--- src/rtl/pipeline_control.sv ---
// rtl/pipeline_control.sv - control decode, control pipeline and hazard unit for the 5-stage core
//
// Decodes the Decode-stage instruction, carries its control bits through the
// E, M and W control registers alongside the datapath, resolves branch/jump in
// Execute and produces stall, flush and forwarding selects.
//
// Build option: PIPECTRL_FWD_EN
//   defined   - forwarding from M/W, stall only on load-use
//   undefined - forwarding disabled (selects tied to 00), stall on any E/M
//               producer match
//
// Ports:
//   clk, reset                       clock, synchronous active-high reset
//   opD, funct3D, funct7b5D          instruction fields in Decode
//   Rs1D, Rs2D                       source registers in Decode
//   Rs1E, Rs2E, RdE, RdM, RdW        register fields of later stages
//   ZeroE                            ALU zero flag
//   ImmSrcD, IllegalD                combinational decode outputs
//   ALUControlE, ALUSrcE, PCSrcE     Execute-stage controls
//   MemWriteM                        Memory-stage write enable
//   RegWriteW, ResultSrcW            Writeback-stage controls
//   StallF, StallD, FlushD, FlushE   hazard controls
//   ForwardAE, ForwardBE             ALU operand forwarding selects
module pipeline_control (
    input  logic       clk,
    input  logic       reset,
    input  logic [6:0] opD,
    input  logic [2:0] funct3D,
    input  logic       funct7b5D,
    input  logic [4:0] Rs1D,
    input  logic [4:0] Rs2D,
    input  logic [4:0] Rs1E,
    input  logic [4:0] Rs2E,
    input  logic [4:0] RdE,
    input  logic [4:0] RdM,
    input  logic [4:0] RdW,
    input  logic       ZeroE,
    output logic [2:0] ImmSrcD,
    output logic [2:0] ALUControlE,
    output logic       ALUSrcE,
    output logic       PCSrcE,
    output logic       MemWriteM,
    output logic       RegWriteW,
    output logic [1:0] ResultSrcW,
    output logic       StallF,
    output logic       StallD,
    output logic       FlushD,
    output logic       FlushE,
    output logic [1:0] ForwardAE,
    output logic [1:0] ForwardBE,
    output logic       IllegalD
);

    localparam logic [6:0] OP_LW   = 7'b0000011;
    localparam logic [6:0] OP_IALU = 7'b0010011;
    localparam logic [6:0] OP_SW   = 7'b0100011;
    localparam logic [6:0] OP_R    = 7'b0110011;
    localparam logic [6:0] OP_BEQ  = 7'b1100011;
    localparam logic [6:0] OP_JAL  = 7'b1101111;

    localparam logic [2:0] ALU_ADD = 3'b000;
    localparam logic [2:0] ALU_SUB = 3'b001;
    localparam logic [2:0] ALU_AND = 3'b010;
    localparam logic [2:0] ALU_OR  = 3'b011;
    localparam logic [2:0] ALU_SLT = 3'b101;

    // alu_op_d: 00 force add, 01 force sub, 10 select by funct3
    logic       reg_write_d, mem_write_d, jump_d, branch_d, alu_src_d;
    logic [1:0] result_src_d, alu_op_d;
    logic [2:0] alu_control_d;

    logic       reg_write_e, mem_write_e, jump_e, branch_e;
    logic [1:0] result_src_e;
    logic       reg_write_m;
    logic [1:0] result_src_m;
    logic       stall;

    always_comb begin
        reg_write_d  = 1'b0;
        mem_write_d  = 1'b0;
        jump_d       = 1'b0;
        branch_d     = 1'b0;
        alu_src_d    = 1'b0;
        result_src_d = 2'b00;
        alu_op_d     = 2'b00;
        ImmSrcD      = 3'b000;
        IllegalD     = 1'b0;
        case (opD)
            OP_LW: begin
                reg_write_d  = 1'b1;
                alu_src_d    = 1'b1;
                result_src_d = 2'b01;
            end
            OP_IALU: begin
                reg_write_d = 1'b1;
                alu_src_d   = 1'b1;
                alu_op_d    = 2'b10;
            end
            OP_SW: begin
                mem_write_d = 1'b1;
                alu_src_d   = 1'b1;
                ImmSrcD     = 3'b001;
            end
            OP_R: begin
                reg_write_d = 1'b1;
                alu_op_d    = 2'b10;
            end
            OP_BEQ: begin
                branch_d = 1'b1;
                alu_op_d = 2'b01;
                ImmSrcD  = 3'b010;
            end
            OP_JAL: begin
                reg_write_d  = 1'b1;
                jump_d       = 1'b1;
                result_src_d = 2'b10;
                ImmSrcD      = 3'b011;
            end
            default: IllegalD = 1'b1;
        endcase
    end

    always_comb begin
        alu_control_d = ALU_ADD;
        case (alu_op_d)
            2'b01: alu_control_d = ALU_SUB;
            2'b10: begin
                case (funct3D)
                    // funct7b5 on an I-ALU is immediate bits, so only R-type may subtract
                    3'b000:  alu_control_d = (opD == OP_R && funct7b5D) ? ALU_SUB : ALU_ADD;
                    3'b010:  alu_control_d = ALU_SLT;
                    3'b110:  alu_control_d = ALU_OR;
                    3'b111:  alu_control_d = ALU_AND;
                    default: alu_control_d = ALU_ADD;
                endcase
            end
            default: alu_control_d = ALU_ADD;
        endcase
    end

    always_ff @(posedge clk) begin
        if (reset || FlushE) begin
            reg_write_e  <= 1'b0;
            result_src_e <= 2'b00;
            mem_write_e  <= 1'b0;
            jump_e       <= 1'b0;
            branch_e     <= 1'b0;
            ALUControlE  <= 3'b000;
            ALUSrcE      <= 1'b0;
        end else begin
            reg_write_e  <= reg_write_d;
            result_src_e <= result_src_d;
            mem_write_e  <= mem_write_d;
            jump_e       <= jump_d;
            branch_e     <= branch_d;
            ALUControlE  <= alu_control_d;
            ALUSrcE      <= alu_src_d;
        end
    end

    always_ff @(posedge clk) begin
        if (reset) begin
            reg_write_m  <= 1'b0;
            result_src_m <= 2'b00;
            MemWriteM    <= 1'b0;
            RegWriteW    <= 1'b0;
            ResultSrcW   <= 2'b00;
        end else begin
            reg_write_m  <= reg_write_e;
            result_src_m <= result_src_e;
            MemWriteM    <= mem_write_e;
            RegWriteW    <= reg_write_m;
            ResultSrcW   <= result_src_m;
        end
    end

    assign PCSrcE = jump_e | (branch_e & ZeroE);

`ifdef PIPECTRL_FWD_EN
    function automatic logic [1:0] fwd_sel(input logic [4:0] rs, input logic [4:0] rd_m,
                                           input logic rw_m, input logic [4:0] rd_w,
                                           input logic rw_w);
        if (rs != 5'd0 && rs == rd_m && rw_m)
            return 2'b10;
        else if (rs != 5'd0 && rs == rd_w && rw_w)
            return 2'b01;
        else
            return 2'b00;
    endfunction

    // Only a load in E cannot be covered by forwarding
    assign stall = (result_src_e == 2'b01) && (RdE != 5'd0) &&
                   ((Rs1D == RdE) || (Rs2D == RdE));

    assign ForwardAE = fwd_sel(Rs1E, RdM, reg_write_m, RdW, RegWriteW);
    assign ForwardBE = fwd_sel(Rs2E, RdM, reg_write_m, RdW, RegWriteW);
`else
    function automatic logic pending(input logic [4:0] rs, input logic [4:0] rd_e,
                                     input logic rw_e, input logic [4:0] rd_m,
                                     input logic rw_m);
        return (rs != 5'd0) && ((rs == rd_e && rw_e) || (rs == rd_m && rw_m));
    endfunction

    // Without forwarding, wait until the producer reaches W; the register
    // file writes before it reads in that cycle, so W needs no stall.
    assign stall = pending(Rs1D, RdE, reg_write_e, RdM, reg_write_m) ||
                   pending(Rs2D, RdE, reg_write_e, RdM, reg_write_m);

    assign ForwardAE = 2'b00;
    assign ForwardBE = 2'b00;

    logic unused_fwd_inputs;
    assign unused_fwd_inputs = ^{Rs1E, Rs2E, RdW};
`endif

    assign StallF = stall;
    assign StallD = stall;
    assign FlushD = PCSrcE;
    assign FlushE = stall | PCSrcE;

endmodule

--- config.mk ---
export PLATFORM = ihp-sg13g2
export DESIGN_NAME = pipeline_control
export DESIGN_NICKNAME = d
export VERILOG_FILES = /design/src/rtl/pipeline_control.sv
export SDC_FILE = /design/constraint.sdc
export NUM_CORES = 1
export LEC_CHECK = 0
export BUFFER_PORTS_ARGS = -buffer_cell sg13g2_buf_4
export CAP_MARGIN = 20
export CORE_MARGIN = 35
export CORE_UTILIZATION = 48
export DETAILED_ROUTE_END_ITERATION = 10
export PLACE_DENSITY_LB_ADDON = 0.25
export RECOVER_POWER = 100
export SYNTH_ARGS = -nofsm -noshare
export SYNTH_HDL_FRONTEND = slang
export SYNTH_SLANG_ARGS = --single-unit
--- constraint.sdc ---
create_clock -name clk -period 2.4 [get_ports clk]
set_clock_uncertainty 0.15 [all_clocks]
set_input_delay 0.12 -clock clk [delete_from_list [all_inputs] [get_ports clk]]
set_output_delay 0.12 -clock clk [all_outputs]
set_load 0.05 [all_outputs]
==> reports/qor.yml, run 1 <==
wl_um: 5450
critPathTopFamily: "buffers and inverters"
antenna_found_initial: 0
ys.warnings.count: 1
hold_depth: 3
layout_commonest_cell: "buf_4"
multi_input_area_um2: 893
ys_seq_area_share_pct: 44.2
vias: 954
io-pin-count: 70
drc: 0
grt_pass1_vias: 1030
rsz0062_at_grt: "false"
cts.sinks: 17
fin_crit_ns: 1.64
holdPathEnd: "result_src_e[1]$_SDFF_PP0_"
place_area_mm2: 0.00267
htree_levels: 2
rr_worst_depth: 5
setup_violations: 0
slew_violations: 0
die_h_um: 133
drt-metal2-wl_um: 2940
fin_nets: 234
synth_cell_types: 24
worstPathMaxFanout: 6
outcome: "finished, final reports clean"
synth.ff_latch_count: 17
ant_nets: 0
tightest_slew_ns: 0.314
power_density_mw_per_mm2: 219
die_w_um: 133
hpwl_um: 4560
dr_wl_metal4_um: 142
start_util_pct: 53.3
gr-total-overflow: 0
r2r-start: "branch_e$_SDFF_PP0_"
taps: 0
cts_buffers: 5
relSlewSlack_pct: 87.5
max_cap_violations: 0
layout_common_cells: "buf_4, buf_1, dfrbpq_1, tiehi, xor2_1"
wl_metal3_um: 2370
min_from: "opD[3]"
total_power_mw: 0.584
fillers: 161
hold_violations: 0
design.core.area_mm2: 0.00354
cp_slowest_cell: "dlygate4sd3_1"
cp_data_required_time_ns: 2.13
synth-main-ff-cell: "dfrbpq_1"
crit_buf_inv: 3
critical_path.cell_chain: "dlygate4sd3_1 -> buf_1 -> nand2b_1 -> or2_1 -> nor2_1 -> o21ai_1 -> buf_1"
arrival_ns: 1.37
vdd_ir_drop_max_mv: 1.65
path_class: "input port to output pin"
drive_above_1_share_pct: 22.0
die_area_mm2: 0.0176
grt_pass1_wl_um: 7750
tns_ns: 0
cts_buffer_depth: 2
synth_cells: 110
max_stage_delay_ns: 0.36
grt_max_degree: 9
period_share_pct: 68.1
worstSkewPairLatency_ns: 0.18
cts-root-buf: "buf_2"
drt_iter0_drc: 45
fin_area_mm2: 0.00267
regArea_um2: 833
synth_area_mm2: 0.00189
cp_common_cell: "buf_1"
cts_tree: "built"
gp_congestion: 0.535
drt_pre_antenna_iters: 4
r2r_slack_ns: 1.10
avgSynthCellArea_um2: 17.1
p_leak_nw: 72.8
avgViaCountPerCell: 5.13
hold_path.class: "input port to flip-flop"
wl_per_cell_um: 29.3
area_delta_synth_final_pct: 41.8
start_kind: "input port"
portBuffers: 49
drv_fanout: 0
fp-row-count: 15
r2r-end: "result_src_e[0]$_SDFF_PP0_"
grt_usage_pct: 4.21
clk_pin_slew_ns: 0.06
max_freq_mhz: 612
diodes: 0
cp-end-kind: "output pin"
## cell families after synthesis
kind of cell / after synthesis / share of synthesized area, %
and+or+nand+nor: 51 / 29.9
xor gates and xnor gates: 20 / 15.4
DFF: 17 / 44.2
buffers and inverters: 12 / 5.10
AOI/OAI and AO/OA: 7 / 3.66
other: 2 / 0.770
muxes: 1 / 0.962
## power by group
group | switching (mW) | internal, mW
registers | 0.000194 | 0.382
clock network | 0.0609 | 0.0450
logic | 0.0462 | 0.0494
total | 0.107 | 0.477
## worst min-delay path, cell delays in order
cell and delay, ns:
buf_4 0.06, nand2_1 0.09, nor4_1 0.07
## state kept, by name, indices dropped and copies added, names as in the netlist, 2 cells and up
name          count
result_src_e      2
ResultSrcW        2
result_src_m      2
ALUControlE       3
## per-stage QoR
stage | hold WS (ns) | util, % | cells | setup WS [ns]
after floorplan | 0.0228 | - | 130 | 1.13
after global placement | 0.0978 | 75.4 | 171 | 0.917
after detailed placement | 0.0997 | 75.4 | 171 | 0.892
after CTS | 0.00965 | 80.4 | 186 | 0.878
after global routing | 0.0272 | 75.5 | 186 | 0.723
final | 0.0364 | 75.5 | 186 | 0.765
## synthesized netlist by cell type, drive strengths merged (3+ instances only)
| library cell | n | area (um2) |
|---|---|---|
| a21oi | 5 | 50.8 |
| buf | 9 | 79.8 |
| dfrbpq | 17 | 833 |
| inv | 3 | 16.3 |
| nand2 | 4 | 29.0 |
| nand2b | 5 | 56.2 |
| nand4 | 6 | 65.3 |
| nor2 | 3 | 21.8 |
| nor2b | 10 | 90.7 |
| nor3 | 4 | 36.3 |
| nor4 | 13 | 207 |
| or2 | 3 | 27.2 |
| xnor2 | 4 | 58.1 |
| xor2 | 16 | 232 |
## final cells by class
| class | count | share of cell area, % |
|---|---|---|
| Clock buffer | 5 | 1.70 |
| Tie cell | 22 | 5.97 |
| Inverter | 3 | 0.611 |
| Timing Repair Buffer | 57 | 26.5 |
| Sequential cell | 17 | 31.2 |
| Clock inverter | 3 | 0.611 |
| Multi-Input combinational cell | 79 | 33.4 |
## how the worst max path moves through the flow
stage / start / end / cells past startpoint
after floorplan: Rs1D[3] / FlushE / 6
after global placement: Rs1D[3] / ALUControlE[1]$_SDFF_PP0_ / 7
after detailed placement: RdE[4] / StallD / 7
after CTS: opD[4] / IllegalD / 7
after global routing: RdE[4] / StallD / 7
final: opD[4] / IllegalD / 7
## repair_timing
action,4_1_cts,5_1_grt
hold buffers,7,0
setup buffers,0,0
endpoints found under the hold margin,13,0
setup endpoints to repair,0,0
gates resized for setup,0,0
## layer usage
metal / vias to the layer above / share of wire, % / global-route usage, %
Metal1: 516 / - / -
Metal2: 428 / 54 / 10.4
Metal3: 10 / 43 / 6.64
Metal4: 0 / 2.6 / 0.252
Metal5: - / 0 / 0
No activity file was read; power rests on OpenSTA's default activity.
==> inputs of run 2 (changes only) <==
--- a/config.mk
+++ b/config.mk
@@ -8,7 +8,7 @@
 export BUFFER_PORTS_ARGS = -buffer_cell sg13g2_buf_4
 export CAP_MARGIN = 20
 export CORE_MARGIN = 35
-export CORE_UTILIZATION = 48
+export CORE_UTILIZATION = 41
 export DETAILED_ROUTE_END_ITERATION = 10
 export PLACE_DENSITY_LB_ADDON = 0.25
 export RECOVER_POWER = 100
==> constraint.sdc (replaced) <==
create_clock -name clk -period 1.48 [get_ports clk]
set_clock_uncertainty 0.15 [all_clocks]
set_input_delay 0.074 -clock clk [delete_from_list [all_inputs] [get_ports clk]]
set_output_delay 0.074 -clock clk [all_outputs]
set_load 0.05 [all_outputs]
==> run 2 against run 1 <==
Clock power grew 70%. Largest power group unchanged. Wire length shrank 0.51%. Clock-buffer cell count is the same. Combinational power grew 69%. Sequential share of layout area shrank 1.1 points. Critical path depth is the same. Worst setup slack lost 0.66 ns.
==> reports/qor.yml, run 2 (synthesis gave the netlist of run 1 again) <==
die_h_um: 138  # +3.9%
design.core.area_mm2: 0.00435  # +23%
power_density_mw_per_mm2: 347  # +59%
drt_iter0_drc: 57  # +27%
fin_worst_hold_slack_ns: 0.0231  # -0.0132 ns
fp-row-count: 17  # +2
hold_path.class: "input port to flip-flop"
place_area_mm2: 0.00269  # +0.88%
io-pin-count: 70  # unchanged
wl_per_cell_um: 28.4  # -3.1%
die_area_mm2: 0.0190  # +7.9%
worstSkewPairLatency_ns: 0.19  # about the same
critPathTopFamily: "buffers and inverters"
cp_data_required_time_ns: 1.26  # -0.87 ns
cts-root-buf: "buf_2"
grt_pass1_wl_um: 7870  # +1.5%
fin_crit_ns: 1.37
start_kind: "input port"
drive_above_1_share_pct: 24.1  # +2.0 points
path_class: "input port to output pin"
relSlewSlack_pct: 90.2  # +2.8 points
crit_buf_inv: 3  # unchanged
cp_common_cell: "buf_4"
gp_congestion: 0.552  # +3.2%
hold_violations: 0  # unchanged
setup_violations: 0  # unchanged
avgViaCountPerCell: 5.01  # -2.4%
cts_buffer_depth: 2  # unchanged
slew_violations: 0  # unchanged
worstPathMaxFanout: 6  # unchanged
cp.depth: 7  # unchanged
cts_setup_buffers: 0  # unchanged
r2r_slack_ns: 0.29  # -0.81 ns
portBuffers: 49  # unchanged
area_delta_synth_final_pct: 47.1
critical_path.cell_chain: "dlygate4sd3_1 -> buf_4 -> nand2b_2 -> or2_1 -> nor2_1 -> o21ai_1 -> buf_4"
taps: 0  # unchanged
max_cap_violations: 0  # unchanged
grt_usage_pct: 3.84  # -0.37 points
stdcell_count: 191  # +2.7%
fin_nets: 239  # +2.1%
setup_ws_ns: 0.108  # -0.657 ns
largest_reg_flops: 3  # unchanged
hpwl_um: 4580  # +0.45%
p_leak_nw: 114  # +57%
period_share_pct: 92.7
cts_tree: "built"
diodes: 0  # unchanged
wl_um: 5420  # -0.51%
tightest_slew_ns: 0.245  # -0.0693 ns
layout_commonest_cell: "buf_4"
tns_ns: 0  # unchanged
rr_worst_depth: 5  # unchanged
r2r-end: "result_src_e[0]$_SDFF_PP0_"
grt_max_degree: 9  # unchanged
htree_levels: 2  # unchanged
dp.cells: 172  # +0.58%
cts.sinks: 17  # unchanged
fin_area_mm2: 0.00277  # +3.7%
rsz0062_at_grt: "false"
drt_pre_antenna_iters: 4  # unchanged
r2r-start: "branch_e$_SDFF_PP0_"
start_util_pct: 43.3  # -9.9 points
drc: 0  # unchanged
ant_nets: 0  # unchanged
drv_fanout: 0  # unchanged
cp-end-kind: "output pin"
clk_pin_slew_ns: 0.06  # about the same
dp_slack_ns: 0.115  # -0.777 ns
max_freq_mhz: 729
gr-total-overflow: 0  # unchanged
holdPathEnd: "reg_write_e$_SDFF_PP0_"
die_w_um: 138  # +3.9%
outcome: "finished, final reports clean"
cp_slowest_cell: "dlygate4sd3_1"
arrival_ns: 1.15  # -0.22 ns
min_from: "ZeroE"
vias: 956  # +0.21%
regMostFlops: "ALUControlE"
fin_util_pct: 63.7  # -12 points
vdd_ir_drop_max_mv: 2.21  # +34%
total_power_mw: 0.961  # +65%
cts_buffers: 5  # unchanged
antenna_found_initial: 0  # unchanged
layout_common_cells: "buf_4, dfrbpq_1, tiehi"
hold_depth: 4  # +1
max_stage_delay_ns: 0.38  # +0.02 ns
grt_pass1_vias: 1016  # -1.4%
[run 2: cell count changes in the layout (fill, tap and decap cells not counted), sizes merged]
cell         change
buf              +1
dlygate4sd3      +4
[run 2: power by group]
| group | total [mW] | internal [mW] | switching [mW] |
|---|---|---|---|
| Sequential | 0.620 | 0.619 | 0.000355 |
| Clock | 0.180 | 0.0732 | 0.106 |
| Combinational | 0.162 | 0.0874 | 0.0745 |
| Total | 0.961 | 0.780 | 0.181 |
[run 2: what timing repair did]
| action | in CTS | in global routing |
|---|---|---|
| hold endpoints to repair | 15 | 0 |
| hold buffers | 11 | 0 |
| endpoints found under the setup margin | 0 | 1 |
| gates resized for setup | 0 | 2 |
[run 2: final cells by class]
class / instances / area, um2
clock buffer: 5 / 45.4
fill: 243 / 1580
sequential: 17 / 833
multi-input combinational: 79 / 904
timing repair buffer: 62 / 798
inverter: 3 / 16.3
clock inverter: 3 / 16.3
tie: 22 / 160
[run 2: worst reg2reg max path, delay by kind of cell (launching register included)]
kind            cells  stage delay (ns)
compound gates      1             0.08
simple gates        4             0.64
flops               1             0.19
[run 2: how the worst max path moves through the flow]
stage | startpoint | slack, ns | end
floorplan | Rs1D[3] | 0.31 | FlushE
global placement | Rs2D[2] | 0.14 | ALUControlE[1]$_SDFF_PP0_
detailed placement | Rs2D[2] | 0.12 | ALUControlE[1]$_SDFF_PP0_
CTS | opD[4] | 0.08 | IllegalD
global route | opD[4] | 0.05 | IllegalD
finish | opD[4] | 0.11 | IllegalD
[run 2: layer usage]
| metal | global-route usage, % | routed length, um |
|---|---|---|
| Metal5 | 0 | 0 |
| Metal4 | 0 | 35 |
| Metal3 | 5.81 | 2230 |
| Metal2 | 9.98 | 3160 |
==> inputs of run 3 (changes only) <==
--- a/config.mk
+++ b/config.mk
@@ -5,10 +5,11 @@
 export SDC_FILE = /design/constraint.sdc
 export NUM_CORES = 1
 export LEC_CHECK = 0
-export BUFFER_PORTS_ARGS = -buffer_cell sg13g2_buf_4
+export BUFFER_PORTS_ARGS = -buffer_cell sg13g2_buf_2
 export CAP_MARGIN = 20
 export CORE_MARGIN = 35
-export CORE_UTILIZATION = 41
+export CORE_UTILIZATION = 45
+export CTS_CLUSTER_DIAMETER = 200
 export DETAILED_ROUTE_END_ITERATION = 10
 export PLACE_DENSITY_LB_ADDON = 0.25
 export RECOVER_POWER = 100
==> constraint.sdc (replaced) <==
create_clock -name clk -period 1.55 [get_ports clk]
set_clock_uncertainty 0.15 [all_clocks]
set_input_delay 0.0775 -clock clk [delete_from_list [all_inputs] [get_ports clk]]
set_output_delay 0.0775 -clock clk [all_outputs]
set_load 0.05 [all_outputs]
==> run 3 against run 2 <==
Critical endpoint is now ALUControlE[2]$_SDFF_PP0_. Critical path depth decreased by 1. Critical path type is now input port to flip-flop. Register-to-register slack got worse by 0.21 ns. Combinational power shrank 17%. Sequential power decreased by 4.5%. First-iteration DRC count decreased by 14%.
==> reports/qor.yml, run 3 (synthesis gave the netlist of run 1 again) <==
taps: 0  # unchanged
die_w_um: 135  # -2.2%
drt_iter0_drc: 49  # -14%
drive_above_1_share_pct: 28.6  # +4.6 points
ant_nets: 0  # unchanged
rr_worst_depth: 5  # unchanged
tns_ns: 0  # unchanged
start_kind: "input port"
htree_levels: 2  # unchanged
fin_util_pct: 68.1  # +4.3 points
fin_crit_ns: 1.54
antenna_found_initial: 0  # unchanged
fin_area_mm2: 0.00265  # -4.5%
cts_tree: "built"
grt_pass1_vias: 960  # -5.5%
dr_wl_metal4_um: 40  # +14%
path_class: "input port to flip-flop"
cts_buffers: 5  # unchanged
regMostFlops: "ALUControlE"
gp_congestion: 0.572  # +3.7%
drc: 0  # unchanged
p_leak_nw: 91.4  # -20%
design.core.area_mm2: 0.00389  # -11%
power_density_mw_per_mm2: 337  # -2.8%
diodes: 0  # unchanged
max_freq_mhz: 650
fillers: 203  # -16%
min_from: "opD[3]"
portBuffers: 49  # unchanged
setup_violations: 0  # unchanged
cts_buffer_depth: 2  # unchanged
slew_violations: 0  # unchanged
wl_metal3_um: 2160  # -3.2%
max_cap_violations: 0  # unchanged
drv_fanout: 0  # unchanged
total_power_mw: 0.892  # -7.2%
largest_reg_flops: 3  # unchanged
drt-metal2-wl_um: 2990  # -5.3%
avgViaCountPerCell: 4.98  # -0.52%
period_share_pct: 99.2
top_usage_layer: "Metal2"
r2r-start: "branch_e$_SDFF_PP0_"
grt_usage_pct: 3.89  # +0.054 points
io-pin-count: 70  # unchanged
worstPathMaxFanout: 7  # +1
die_h_um: 135  # -2.2%
fp-row-count: 16  # -1
layout_commonest_cell: "buf_2"
cp-end-kind: "flip-flop"
hold_path.class: "input port to flip-flop"
area_delta_synth_final_pct: 40.4
hold_violations: 0  # unchanged
cts-root-buf: "buf_2"
hpwl_um: 4360  # -4.9%
crit_end: "ALUControlE[2]$_SDFF_PP0_"
gr-total-overflow: 0  # unchanged
metal4_usage_pct: 0  # unchanged
layout_common_cells: "buf_2, dfrbpq_1, tiehi"
wl_per_cell_um: 27.0  # -4.8%
start_util_pct: 48.5  # +5.1 points
outcome: "finished, final reports clean"
vias: 956  # unchanged
grt_max_degree: 8  # -1
fin_nets: 240  # +0.42%
vdd_ir_drop_max_mv: 3.07  # +39%
r2r-end: "ALUControlE[2]$_SDFF_PP0_"
relSlewSlack_pct: 90.6  # +0.37 points
tightest_slew_ns: 0.235  # -0.00939 ns
cp_data_required_time_ns: 1.47  # +0.21 ns
regArea_um2: 833  # unchanged
metal3_usage_pct: 5.70  # -0.11 points
place_area_mm2: 0.00241  # -11%
cp-startpoint: "reset"
metal2_usage_pct: 10.4  # +0.38 points
clk_pin_slew_ns: 0.05  # about the same
grt_pass1_wl_um: 7240  # -8.0%
arrival_ns: 1.45  # +0.30 ns
wl_um: 5190  # -4.3%
worstSkewPairLatency_ns: 0.18  # about the same
cts.sinks: 17  # unchanged
die_area_mm2: 0.0182  # -4.4%
r2r_slack_ns: 0.08  # -0.21 ns
drt_pre_antenna_iters: 4  # unchanged
multi_input_area_um2: 949  # +5.0%
==> run 3: changes by cell type in the layout (fill, tap and decap cells not counted) <==
cell,before,now
buf_2,6,44
buf_4,34,0
nor4_1,11,7
nor4_2,2,6
buf_1,16,13
or2_1,3,2
or2_2,0,1
==> run 3: where the power goes <==
group / internal [mW] / total, mW / switching (mW)
registers: 0.592 / 0.592 / 0.000353
logic: 0.0627 / 0.135 / 0.0720
clock network: 0.0697 / 0.165 / 0.0957
==> run 3: worst min path at each step <==
stage	end	slack (ns)	cells past startpoint
after floorplan	MemWriteM$_SDFF_PP0_	-0.02	1
after global placement	ALUControlE[2]$_SDFF_PP0_	0.07	2
after detailed placement	ALUControlE[2]$_SDFF_PP0_	0.07	2
after CTS	jump_e$_SDFF_PP0_	0.006	3
after global routing	jump_e$_SDFF_PP0_	0.01	3
final	jump_e$_SDFF_PP0_	0.01	3
==> run 3: repair_timing <==
action | in CTS | in global routing
setup buffers | 0 | 1
endpoints found under the setup margin | 0 | 3
resized for setup | 0 | 2
endpoints found under the hold margin | 14 | 0
hold buffers | 11 | 0
==> run 3: layer usage <==
metal	part of all wire, %	up-vias
Metal1	-	526
Metal3	42	10
Metal5	0	-
Metal2	58	420
Metal4	0.77	0
==> run 3: area by class of cell <==
class | count | share of cell area [%]
clock inverters | 3 | 0.617
flip-flops and latches | 17 | 31.5
tie cells | 22 | 6.03
repair buffers | 63 | 23.7
clock buffers | 5 | 1.71
inverters | 3 | 0.617
multi-input cells | 79 | 35.8
==> run 3: through the flow <==
step	std cells	setup WS, ns	hold slack [ns]
after floorplan	130	0.368	-0.0197
after global placement	172	0.198	0.0696
after detailed placement	172	0.167	0.0708
after CTS	191	0.0287	0.00643
after global routing	192	-0.0250	0.0146
final	192	0.0127	0.0120
==> run 3: critical path, cell delays in order <==
cell,delay [ns]
dlygate4sd3_1,0.36
buf_2,0.08
nand3b_1,0.18
or2_2,0.24
nor4_2,0.12
dlygate4sd3_1,0.39
